<file path="src/rtl/mem_port_arbiter.sv">
// rtl/mem_port_arbiter.sv - three-port arbiter for a single-port sync memory (optional ARB_PERF_CNT_EN stall counters)
module mem_port_arbiter #(
  parameter int DW           = 32,
  parameter int AW           = 32,
  parameter int MEM_LAT      = 1,
  parameter int STARVE_LIMIT = 4
) (
  input  logic          clk,
  input  logic          Reset,
  input  logic          LoadReq,
  input  logic [AW-1:0] LoadAddr,
  input  logic [DW-1:0] LoadWData,
  output logic          LoadAck,
  input  logic          FetchReq,
  input  logic [AW-1:0] FetchAddr,
  output logic [DW-1:0] FetchRData,
  output logic          FetchAck,
  input  logic          DataReq,
  input  logic          DataWe,
  input  logic [AW-1:0] DataAddr,
  input  logic [DW-1:0] DataWData,
  output logic [DW-1:0] DataRData,
  output logic          DataAck,
  output logic          MemEn,
  output logic          MemWe,
  output logic [AW-1:0] MemAddr,
  output logic [DW-1:0] MemWData,
  input  logic [DW-1:0] MemRData,
  output logic          FetchStall,
  output logic          DataStall
`ifdef ARB_PERF_CNT_EN
  ,
  output logic [31:0]   FetchStallCnt,
  output logic [31:0]   DataStallCnt
`endif
);

  localparam int SW = $clog2(STARVE_LIMIT + 1);

  typedef enum logic [1:0] {IDLE, ISSUE, WAIT, ACK} state_t;
  typedef enum logic [1:0] {SEL_LOAD, SEL_DATA, SEL_FETCH} sel_t;

  state_t        state, nextState;
  sel_t          grant, pick;
  logic [2:0]    latCnt;
  logic [SW-1:0] starveCnt;
  logic          anyReq;
  logic          pickWe;
  logic [AW-1:0] pickAddr;
  logic [DW-1:0] pickWData;

  // Winner selection: Load first, then Data, unless Fetch has been starved long enough
  always_comb begin
    anyReq    = LoadReq | DataReq | FetchReq;
    pick      = SEL_FETCH;
    pickWe    = 1'b0;
    pickAddr  = FetchAddr;
    pickWData = '0;
    if (LoadReq) begin
      pick      = SEL_LOAD;
      pickWe    = 1'b1;
      pickAddr  = LoadAddr;
      pickWData = LoadWData;
    end else if (DataReq && !(FetchReq && starveCnt == SW'(STARVE_LIMIT))) begin
      pick      = SEL_DATA;
      pickWe    = DataWe;
      pickAddr  = DataAddr;
      pickWData = DataWData;
    end
  end

  // Next-state logic; WAIT ends when the latency count would reach zero
  always_comb begin
    nextState = state;
    case (state)
      IDLE:    if (anyReq) nextState = ISSUE;
      ISSUE:   nextState = (MEM_LAT == 1) ? ACK : WAIT;
      WAIT:    if (latCnt == 3'd1) nextState = ACK;
      default: nextState = IDLE;
    endcase
  end

  // State, latched grant, registered memory interface, acks and starvation tracking
  always_ff @(posedge clk or negedge Reset) begin
    if (!Reset) begin
      state     <= IDLE;
      grant     <= SEL_LOAD;
      latCnt    <= '0;
      starveCnt <= '0;
      MemEn     <= 1'b0;
      MemWe     <= 1'b0;
      MemAddr   <= '0;
      MemWData  <= '0;
      LoadAck   <= 1'b0;
      DataAck   <= 1'b0;
      FetchAck  <= 1'b0;
    end else begin
      state    <= nextState;
      MemEn    <= 1'b0;
      LoadAck  <= (nextState == ACK) && (grant == SEL_LOAD);
      DataAck  <= (nextState == ACK) && (grant == SEL_DATA);
      FetchAck <= (nextState == ACK) && (grant == SEL_FETCH);
      case (state)
        IDLE: begin
          if (!FetchReq) starveCnt <= '0;
          if (anyReq) begin
            grant    <= pick;
            MemEn    <= 1'b1;
            MemWe    <= pickWe;
            MemAddr  <= pickAddr;
            MemWData <= pickWData;
            if (pick == SEL_FETCH) starveCnt <= '0;
            else if (pick == SEL_DATA && FetchReq && starveCnt != SW'(STARVE_LIMIT))
              starveCnt <= starveCnt + 1'b1;
          end
        end
        ISSUE:   latCnt <= 3'(MEM_LAT - 1);
        WAIT:    latCnt <= latCnt - 3'd1;
        default: ;
      endcase
    end
  end

  assign FetchRData = MemRData;
  assign DataRData  = MemRData;
  assign FetchStall = FetchReq & ~FetchAck;
  assign DataStall  = DataReq & ~DataAck;

`ifdef ARB_PERF_CNT_EN
  // Saturating counts of cycles spent stalled
  always_ff @(posedge clk or negedge Reset) begin
    if (!Reset) begin
      FetchStallCnt <= '0;
      DataStallCnt  <= '0;
    end else begin
      if (FetchStall && FetchStallCnt != 32'hFFFF_FFFF) FetchStallCnt <= FetchStallCnt + 32'd1;
      if (DataStall && DataStallCnt != 32'hFFFF_FFFF) DataStallCnt <= DataStallCnt + 32'd1;
    end
  end
`endif

endmodule

</file>
<file path="config.mk">
export PLATFORM = asap7
export DESIGN_NAME = mem_port_arbiter
export DESIGN_NICKNAME = d
export VERILOG_FILES = /design/src/rtl/mem_port_arbiter.sv
export SDC_FILE = /design/constraint.sdc
export NUM_CORES = 1
export LEC_CHECK = 0
export BUFFER_PORTS_ARGS = -buffer_cell BUFx2_ASAP7_75t_R
export CORE_UTILIZATION = 47
export CORNER = BC
export CTS_CLUSTER_SIZE = 20
export DETAILED_ROUTE_END_ITERATION = 16
export GPL_TIMING_DRIVEN = 0
export PLACE_DENSITY_LB_ADDON = 0.3
export SLEW_MARGIN = 20
export SYNTH_ARGS = -nofsm -noshare
export SYNTH_HDL_FRONTEND = slang
export SYNTH_SLANG_ARGS = --single-unit
</file>
<file path="constraint.sdc">
# times in ps, capacitances in fF
create_clock -name clk -period 180 [get_ports clk]
set_input_delay 27 -clock clk [delete_from_list [all_inputs] [get_ports clk]]
set_output_delay 27 -clock clk [all_outputs]
set_load 0.5 [all_outputs]
</file>
==> results of run 1 <==
[path summary, 6_finish.rpt]
path	cells past startpoint	end	slack, ps
min reg2reg	1	DataAck$_DFF_PN0_	43
max reg2reg	5	MemAddr[7]$_DFFE_PN0P_	2
min in group asynchronous	3	MemWData[23]$_DFFE_PN0P_	11
min	3	MemWData[13]$_DFFE_PN0P_	2
max in group asynchronous	4	MemAddr[2]$_DFFE_PN0P_	110
max	5	MemAddr[7]$_DFFE_PN0P_	2
[metal layers]
layer / routed length, um / share of wire (%)
M5: 194 / 8.6
M4: 346 / 15
M7: 0 / 0
M6: 3 / 0.13
M2: 691 / 31
M3: 1020 / 45
[flip-flops by register name, summed over array words and instances (netlist names)]
register / count
grant: 2
DataAck: 1
FetchAck: 1
MemWData: 32
starveCnt: 3
MemAddr: 32
MemEn: 1
state: 2
LoadAck: 1
latCnt: 3
MemWe: 1
[logic make-up (layout without fill, tap and decap cells)]
kind of cell    Yosys count  after routing  synth area share (%)
buf+inv                 195            560                  16.7
other cells               1             79                0.0586
compound gates          112            112                  19.3
simple gates            193            193                  23.4
flops                    79             79                  40.1
xor+xnor                  2              2                 0.430
[critical path, stage by stage, from the launching register on]
cell         delay, ps
DFFASRHQNx1         54
INVx2               14
OR4x2               38
BUFx3               23
AO221x1             23
OA22x2              19
[Yosys cell counts]
library cell,instances,area (um2)
AO22x1,1,0.131
BUFx4f,2,0.233
AND3x1,85,7.44
TIEHIx1,1,0.0437
OR2x2,1,0.0875
BUFx6f,5,0.729
INVx3,1,0.0729
DFFASRHQNx1,79,29.9
AO32x1,19,2.22
OR2x6,1,0.175
NAND2x1,19,1.66
BUFx2,93,6.78
AO221x1,50,7.29
NOR2x2,1,0.146
INVx2,1,0.0583
OR4x1,2,0.204
INVx1,81,3.54
XOR2x2,1,0.160
AND2x4,1,0.146
AO21x1,24,2.10
OA22x2,16,2.33
OA21x2,1,0.102
AND2x2,56,4.90
OR3x1,18,1.57
BUFx3,12,1.05
AO31x2,1,0.233
NOR3x2,1,0.292
NOR2x1,1,0.0875
AND5x1,1,0.117
AND4x1,6,0.612
XNOR2x2,1,0.160
[stage by stage]
step	hold slack [ps]	power [mW]	util, %	cells	area [um2]
floorplan	10.1	2.73	-	660	78.0
global placement	43.0	3.34	65.8	1050	102
detailed placement	38.8	3.36	66.2	1052	103
CTS	0.146	3.82	68.6	1092	107
global route	0.0497	3.99	69.9	1117	109
finish	2.43	3.86	69.9	1117	109
[layout make-up]
cell class	count	share of cell area, %
Buffer	112	8.37
Clock buffer	12	1.23
Clock inverter	3	0.201
Inverter	83	3.39
Multi-Input combinational cell	307	29.6
Sequential cell	79	27.5
Tap cell	92	2.47
Tie cell	79	3.18
Timing Repair Buffer	350	24.0
[power breakdown]
| part | switching [mW] | internal (mW) |
|---|---|---|
| Clock | 0.228 | 0.185 |
| Sequential | 0.147 | 1.11 |
| Combinational | 0.970 | 1.22 |
[what timing repair did]
| item | 4_1_cts | 5_1_grt |
|---|---|---|
| gates resized for setup | 11 | 4 |
| endpoints found under the setup margin | 62 | 65 |
| hold endpoints to repair | 35 | 21 |
| pin swaps | 0 | 1 |
| setup buffers | 4 | 4 |
| hold buffers | 21 | 21 |
==> results.json, run 1 <==
{
  "status": "finished, final reports clean",
  "worstMarginPinSlew_ps": 67.0,
  "fmax_mhz": 5610,
  "use_m3_pct": 23.5,
  "grt.busiest_layer": "M2",
  "drc": 0,
  "portBuffers": 298,
  "worstSetupPathType": "register to register",
  "crit_required_ps": 223,
  "cts.sinks": 79,
  "n_antenna_cell": 0,
  "cts_tree": "built",
  "first_pass_iters": 4,
  "pre_cts_slack_ps": -5.90,
  "overflow": 0,
  "avgSynthCellArea_um2": 0.128,
  "yosysWarningCount": 1,
  "fin_ws_ps": 1.82,
  "synth_seq_cells": 79,
  "multi_input_area_um2": 32.2,
  "clk_latency_ps": 47,
  "ant_nets": 0,
  "die_w_um": 14.6,
  "finalCriticalPeriod_ps": 178,
  "wl_per_cell_um": 2.02,
  "slew_violations": 0,
  "dieArea_um2": 213,
  "cts_root_buffer": "BUFx4",
  "fin_nets": 1219,
  "drv_cap": 0,
  "crit_path_start": "starveCnt[0]$_DFFE_PN0P_",
  "start_util_pct": 48.0,
  "h-tree-depth": 3,
  "synthCells": 582,
  "clk_pin_slew_ps": 18,
  "grtUsagem4_pct": 5.29,
  "yosysSeqAreaShare_pct": 40.1,
  "setup_viol": 0,
  "grt_use_m2_pct": 25.1,
  "hold_path_class": "input port to register",
  "num_io_pins": 333,
  "timing.final.crit_share_pct": 99.0,
  "final_common_cell": "BUFx2",
  "grt_pass1_wl_mm": 3.32,
  "min_from": "LoadWData[13]",
  "regArea_um2": 29.9,
  "power_leakage_nw": 55.7,
  "hpwl_mm": 1.75,
  "gr-usage-all-layers_pct": 12.3,
  "vdd_ir_drop_max_mv": 10.2,
  "cp.arrival_ps": 222,
  "worst_setup_path_start_kind": "register",
  "grt_pass1_vias": 6992,
  "pwr_density_cell_nw_per_um2": 35500,
  "synthDistinctLibCells": 31,
  "finalSetupTns_ps": 0,
  "coreArea_um2": 156,
  "cts_buffers": 9,
  "rows": 46,
  "endpoint_kind": "register",
  "fill_cells": 875,
  "r2r_start": "starveCnt[0]$_DFFE_PN0P_",
  "rsz0062_at_grt": "no",
  "wl_mm": 2.26,
  "finalClockSkew_ps": 3.09,
  "crit_path_max_fanout": 10,
  "synthToLayoutAreaGrowth_pct": 45.8,
  "viasPerCell": 6.64,
  "dieHeight_um": 14.6,
  "grt_max_degree": 34,
  "hold_viol_final": 0,
  "slew_headroom_pct": 79.1,
  "mostFrequentLayoutCells": "BUFx2 (430), AND3x1 (85), INVx1 (80)",
  "gp_congestion": 0.581,
  "synth_area_um2": 74.6,
  "clockBufferDepth": 2,
  "drtIter0Drc": 212,
  "vias": 7415,
  "drive_gt1_share_pct": 54.9
}
Power figures use the tool's default switching activity.
==> run 2: changes to the inputs <==
--- a/config.mk
+++ b/config.mk
@@ -6,7 +6,9 @@
 export NUM_CORES = 1
 export LEC_CHECK = 0
 export BUFFER_PORTS_ARGS = -buffer_cell BUFx2_ASAP7_75t_R
-export CORE_UTILIZATION = 47
+export CELL_PAD_IN_SITES_DETAIL_PLACEMENT = 2
+export CELL_PAD_IN_SITES_GLOBAL_PLACEMENT = 2
+export CORE_UTILIZATION = 27
 export CORNER = BC
 export CTS_CLUSTER_SIZE = 20
 export DETAILED_ROUTE_END_ITERATION = 16
==> results.json, run 2 (same netlist as run 1, synthesis figures left out) <==
{
  "grt_pass1_vias": 7747,
  "crit_path_cell_trace": "AND2x2, AO31x2, AND2x4, BUFx3, AO32x1",
  "crit_required_ps": 215,
  "drv_cap": 0,
  "clk_latency_ps": 49,
  "whs_path_depth": 3,
  "dp_cells": 1082,
  "n_antenna_cell": 0,
  "overflow": 0,
  "gp_congestion": 0.548,
  "final_common_cell": "BUFx2",
  "synthToLayoutAreaGrowth_pct": 51.8,
  "cp_slowest_cell": "DFFASRHQNx1",
  "viasPerCell": 6.38,
  "m2_length_mm": 1.04,
  "dieHeight_um": 18.6,
  "fmax_mhz": 5710,
  "drtIter0Drc": 184,
  "hpwl_mm": 2.14,
  "cp.arrival_ps": 210,
  "worst_setup_path_start_kind": "register",
  "min_to": "MemWData[29]$_DFFE_PN0P_",
  "portBuffers": 298,
  "wl_m4_um": 279,
  "gr-usage-all-layers_pct": 9.53,
  "start_util_pct": 27.3,
  "crit_path_max_fanout": 10,
  "wl_m3_mm": 1.28,
  "clockBufferDepth": 2,
  "reg2reg_depth": 5,
  "r2r-end": "MemAddr[17]$_DFFE_PN0P_",
  "hold_path_class": "input port to register",
  "first_pass_iters": 4,
  "final_area_um2": 113,
  "finalClockSkew_ps": 3.43,
  "setup_viol": 0,
  "cts.sinks": 79,
  "coreArea_um2": 273,
  "regArea_um2": 29.9,
  "min_from": "LoadWData[29]",
  "worstMarginPinSlew_ps": 53.3,
  "grt_max_degree": 32,
  "drc": 0,
  "vdd_ir_drop_max_mv": 9.17,
  "grt_pass1_wl_mm": 4.12,
  "rsz0062_at_grt": "yes",
  "cpPeakStageDelay_ps": 52,
  "cts_tree": "built",
  "timing.final.crit_share_pct": 97.3,
  "r2r_start": "starveCnt[0]$_DFFE_PN0P_",
  "wl_per_cell_um": 2.39,
  "power_mw": 4.03,
  "fin_util_pct": 41.5,
  "pwr_density_cell_nw_per_um2": 35600,
  "slew_headroom_pct": 83.3,
  "fin_nets": 1254,
  "h-tree-depth": 3,
  "status": "finished, final reports clean",
  "cts_buffers": 9,
  "finalCriticalPeriod_ps": 175,
  "power_leakage_nw": 58.3,
  "rrSetupSlack_ps": 5,
  "slew_violations": 0,
  "hold_viol_final": 0,
  "cts_root_buffer": "BUFx4",
  "fill_cells": 1895,
  "mostFrequentLayoutCells": "BUFx2 (461), AND3x1 (85), INVx1 (80)",
  "rows": 61,
  "stdcell_count": 1183,
  "vias": 7543,
  "topRoutingLayerUsed": "M5",
  "die_w_um": 18.6,
  "multi_input_area_um2": 32.2,
  "worstSetupPathType": "register to register",
  "ant_nets": 0,
  "wl_mm": 2.83,
  "drive_gt1_share_pct": 56.5,
  "clk_pin_slew_ps": 20,
  "finalSetupTns_ps": 0,
  "postPlaceCellArea_um2": 104,
  "reg.largest.list": "MemAddr x32, MemWData x32",
  "endpoint_kind": "register",
  "dieArea_um2": 347,
  "num_io_pins": 333
}
-- run 2: changes by cell type in the layout (fill, tap and decap cells not counted), sizes merged --
cell,before,now
CKINVDC,0,1
BUF,474,510
INV,86,85
-- run 2: what timing repair did --
| item | CTS | global route |
|---|---|---|
| pin swaps | 0 | 3 |
| setup buffers | 4 | 7 |
| gates cloned | 0 | 1 |
| endpoints found under the hold margin | 66 | 17 |
| setup endpoints to repair | 67 | 67 |
| hold buffers | 56 | 17 |
| gates resized for setup | 5 | 22 |
-- run 2: critical path: cells and delay by family, from the launching register on --
| family | cells | cell delay [ps] |
|---|---|---|
| AOI/OAI and AO/OA | 2 | 44 |
| buffers and inverters | 1 | 20 |
| DFF | 1 | 52 |
| and+or+nand+nor | 2 | 41 |
-- run 2: area by class of cell --
type                            count  area share, %
Buffer                            112           8.38
Clock buffer                       13           1.44
Clock inverter                      3          0.412
Inverter                           83           3.28
Multi-Input combinational cell    307           28.5
Sequential cell                    79           26.4
Tap cell                          122           3.14
Tie cell                           79           3.05
Timing Repair Buffer              385           25.4
-- run 2: where the power goes --
| part | internal, mW | switching [mW] |
|---|---|---|
| clock network | 0.237 | 0.251 |
| logic | 1.28 | 1.01 |
| registers | 1.11 | 0.148 |
| total | 2.63 | 1.41 |
-- run 2: how the worst max path moves through the flow --
| stage | startpoint | endpoint | slack, ps |
|---|---|---|---|
| 2_1_floorplan | state[0]$_DFF_PN0_ | MemAddr[16]$_DFFE_PN0P_ | 13 |
| 3_3_place_gp | state[0]$_DFF_PN0_ | MemAddr[16]$_DFFE_PN0P_ | -10 |
| 3_5_place_dp | state[0]$_DFF_PN0_ | MemAddr[16]$_DFFE_PN0P_ | -11 |
| 4_1_cts | starveCnt[0]$_DFFE_PN0P_ | MemAddr[28]$_DFFE_PN0P_ | -0.3 |
| 5_1_grt | state[1]$_DFF_PN0_ | MemAddr[28]$_DFFE_PN0P_ | -1 |
| 6_report | starveCnt[0]$_DFFE_PN0P_ | MemAddr[17]$_DFFE_PN0P_ | 5 |
-- run 2: per-stage QoR --
stage                     hold slack (ps)  worst slack, ps
final                                2.59             4.93
after detailed placement             39.5            -11.1
after floorplan                      10.1             12.8
after global placement               43.2            -9.98
after CTS                          0.0241           -0.322
after global routing                -1.13            -1.17
-- run 2: per-layer routing --
layer  up-vias  GRT usage, %
M4         203          3.61
M1        2812             -
M3         545          19.0
M2        3983          19.8
M6           0             0
M5           0          4.53
M7           -             0
==> run 3: changes to the inputs <==
--- a/config.mk
+++ b/config.mk
@@ -8,7 +8,7 @@
 export BUFFER_PORTS_ARGS = -buffer_cell BUFx2_ASAP7_75t_R
 export CELL_PAD_IN_SITES_DETAIL_PLACEMENT = 2
 export CELL_PAD_IN_SITES_GLOBAL_PLACEMENT = 2
-export CORE_UTILIZATION = 27
+export CORE_UTILIZATION = 29
 export CORNER = BC
 export CTS_CLUSTER_SIZE = 20
 export DETAILED_ROUTE_END_ITERATION = 16
==> constraint.sdc (replaced) <==
# times in ps, capacitances in fF
create_clock -name clk -period 220 [get_ports clk]
set_input_delay 33 -clock clk [delete_from_list [all_inputs] [get_ports clk]]
set_output_delay 33 -clock clk [all_outputs]
set_load 0.5 [all_outputs]
==> results.json, run 3 (same netlist as run 1, synthesis figures left out) <==
{
  "grt_pass1_wl_mm": 3.88,
  "cts_root_buffer": "BUFx4",
  "worst_setup_path_start_kind": "register",
  "gr-usage-all-layers_pct": 9.57,
  "stdcell_count": 1113,
  "drtIter0Drc": 195,
  "clk_latency_ps": 49,
  "hold_viol_final": 0,
  "fill_cells": 1768,
  "regArea_um2": 29.9,
  "cp.arrival_ps": 227,
  "cp_slowest_cell": "DFFASRHQNx1",
  "endpoint_kind": "register",
  "ant_nets": 0,
  "rsz0062_at_grt": "no",
  "multi_input_area_um2": 32.2,
  "hold_path_class": "input port to asynchronous set/reset pin",
  "worstMarginPinSlew_ps": 86.0,
  "crit_path_cell_trace": "BUFx3, NAND2x1, OR2x6, INVx3, BUFx3, BUFx4f, OA22x2",
  "gp_congestion": 0.538,
  "finalCriticalPeriod_ps": 191,
  "grt_max_degree": 32,
  "slew_headroom_pct": 73.1,
  "mostFrequentLayoutCells": "BUFx2 (411), AND3x1 (85), INVx1 (81)",
  "cp_common_cell": "BUFx3",
  "fin_nets": 1188,
  "drc": 0,
  "wl_per_cell_um": 2.40,
  "overflow": 0,
  "viasPerCell": 6.51,
  "clockBufferDepth": 2,
  "cpPeakStageDelay_ps": 41,
  "worst-path-buf-inv": 4,
  "first_pass_iters": 4,
  "cts.sinks": 79,
  "timing.final.crit_share_pct": 86.9,
  "drv_cap": 0,
  "dieArea_um2": 325,
  "coreArea_um2": 255,
  "drive_gt1_share_pct": 53.3,
  "power_leakage_nw": 53.8,
  "fmax_mhz": 5230,
  "reg.largest.list": "MemAddr x32, MemWData x32",
  "finalClockSkew_ps": 3.77,
  "finalSetupTns_ps": 0,
  "worstSetupPathType": "register to register",
  "dieHeight_um": 18.0,
  "cts_tree": "built",
  "setup_viol": 0,
  "wl_mm": 2.67,
  "rows": 59,
  "synthToLayoutAreaGrowth_pct": 43.6,
  "num_io_pins": 333,
  "portBuffers": 298,
  "clk_pin_slew_ps": 21,
  "power_mw": 3.16,
  "final_common_cell": "BUFx2",
  "hpwl_mm": 2.14,
  "cts_buffers": 9,
  "n_antenna_cell": 0,
  "pwr_density_cell_nw_per_um2": 29500,
  "crit_path_max_fanout": 10,
  "start_util_pct": 29.3,
  "vias": 7241,
  "grt_pass1_vias": 7354,
  "status": "finished, final reports clean",
  "cpLargestDelayFamily": "buffers and inverters",
  "h-tree-depth": 3,
  "crit_required_ps": 256,
  "dp_cells": 1078,
  "slew_violations": 0,
  "die_w_um": 18.0,
  "vdd_ir_drop_max_mv": 7.46
}
## run 3: cell count changes in the layout (fill, tap and decap cells not counted), sizes merged
cell / previous run / this run
BUF: 510 / 444
INV: 85 / 86
CKINVDC: 1 / 0
## run 3: power by group
group          switching [mW]  leakage (nW)  internal (mW)
clock network           0.208          1.55          0.194
logic                   0.785          43.1          0.943
registers               0.122          9.14          0.910
total                    1.12          53.8           2.05
## run 3: what timing repair did
action / in CTS / in global routing
endpoints found under the setup margin: 0 / 0
endpoints found under the hold margin: 38 / 0
setup buffers: 0 / 0
resized for setup: 0 / 0
hold buffers: 19 / 0
## run 3: worst paths after layout
check,to,cells past startpoint,slack [ps],from
setup / recovery,MemAddr[16]$_DFFE_PN0P_,7,29,state[0]$_DFF_PN0_
hold / removal,MemWData[20]$_DFFE_PN0P_,2,4,Reset
setup reg to reg,MemAddr[16]$_DFFE_PN0P_,7,29,state[0]$_DFF_PN0_
hold reg to reg,LoadAck$_DFF_PN0_,1,44,grant[1]$_DFFE_PN0P_
max in group asynchronous,MemAddr[31]$_DFFE_PN0P_,3,149,Reset
min in group clk,MemWData[12]$_DFFE_PN0P_,3,5,LoadWData[12]
## run 3: final cells by class
| cell class | count | area share, % |
|---|---|---|
| clock buffer | 13 | 1.52 |
| buffer | 112 | 8.21 |
| multi-input combinational | 307 | 30.0 |
| timing repair buffer | 319 | 22.2 |
| sequential | 79 | 28.0 |
| tie | 79 | 3.23 |
| inverter | 83 | 3.43 |
| tap | 118 | 3.21 |
| clock inverter | 3 | 0.259 |
## run 3: metrics by stage
stage,hold WS [ps],setup slack (ps),utilization (%),cell area (um2)
floorplan,16.1,52.8,-,78.0
global placement,43.8,28.8,40.5,103
detailed placement,43.5,29.0,40.8,104
CTS,3.45,29.0,42.1,107
global route,0.843,20.3,42.1,107
finish,3.63,28.7,42.1,107
## run 3: routing by layer
layer	track usage, %	wire [um]
M7	0	0
M3	18.6	1200
M5	4.82	236
M6	0	0
M2	19.7	963
M4	4.09	272
## run 3: worst reg2reg max path, stage by stage (launching register included)
cell         delay (ps)
DFFASRHQNx1          41
BUFx3                21
NAND2x1              17
OR2x6                25
INVx3                11
BUFx3                22
BUFx4f               23
OA22x2               20
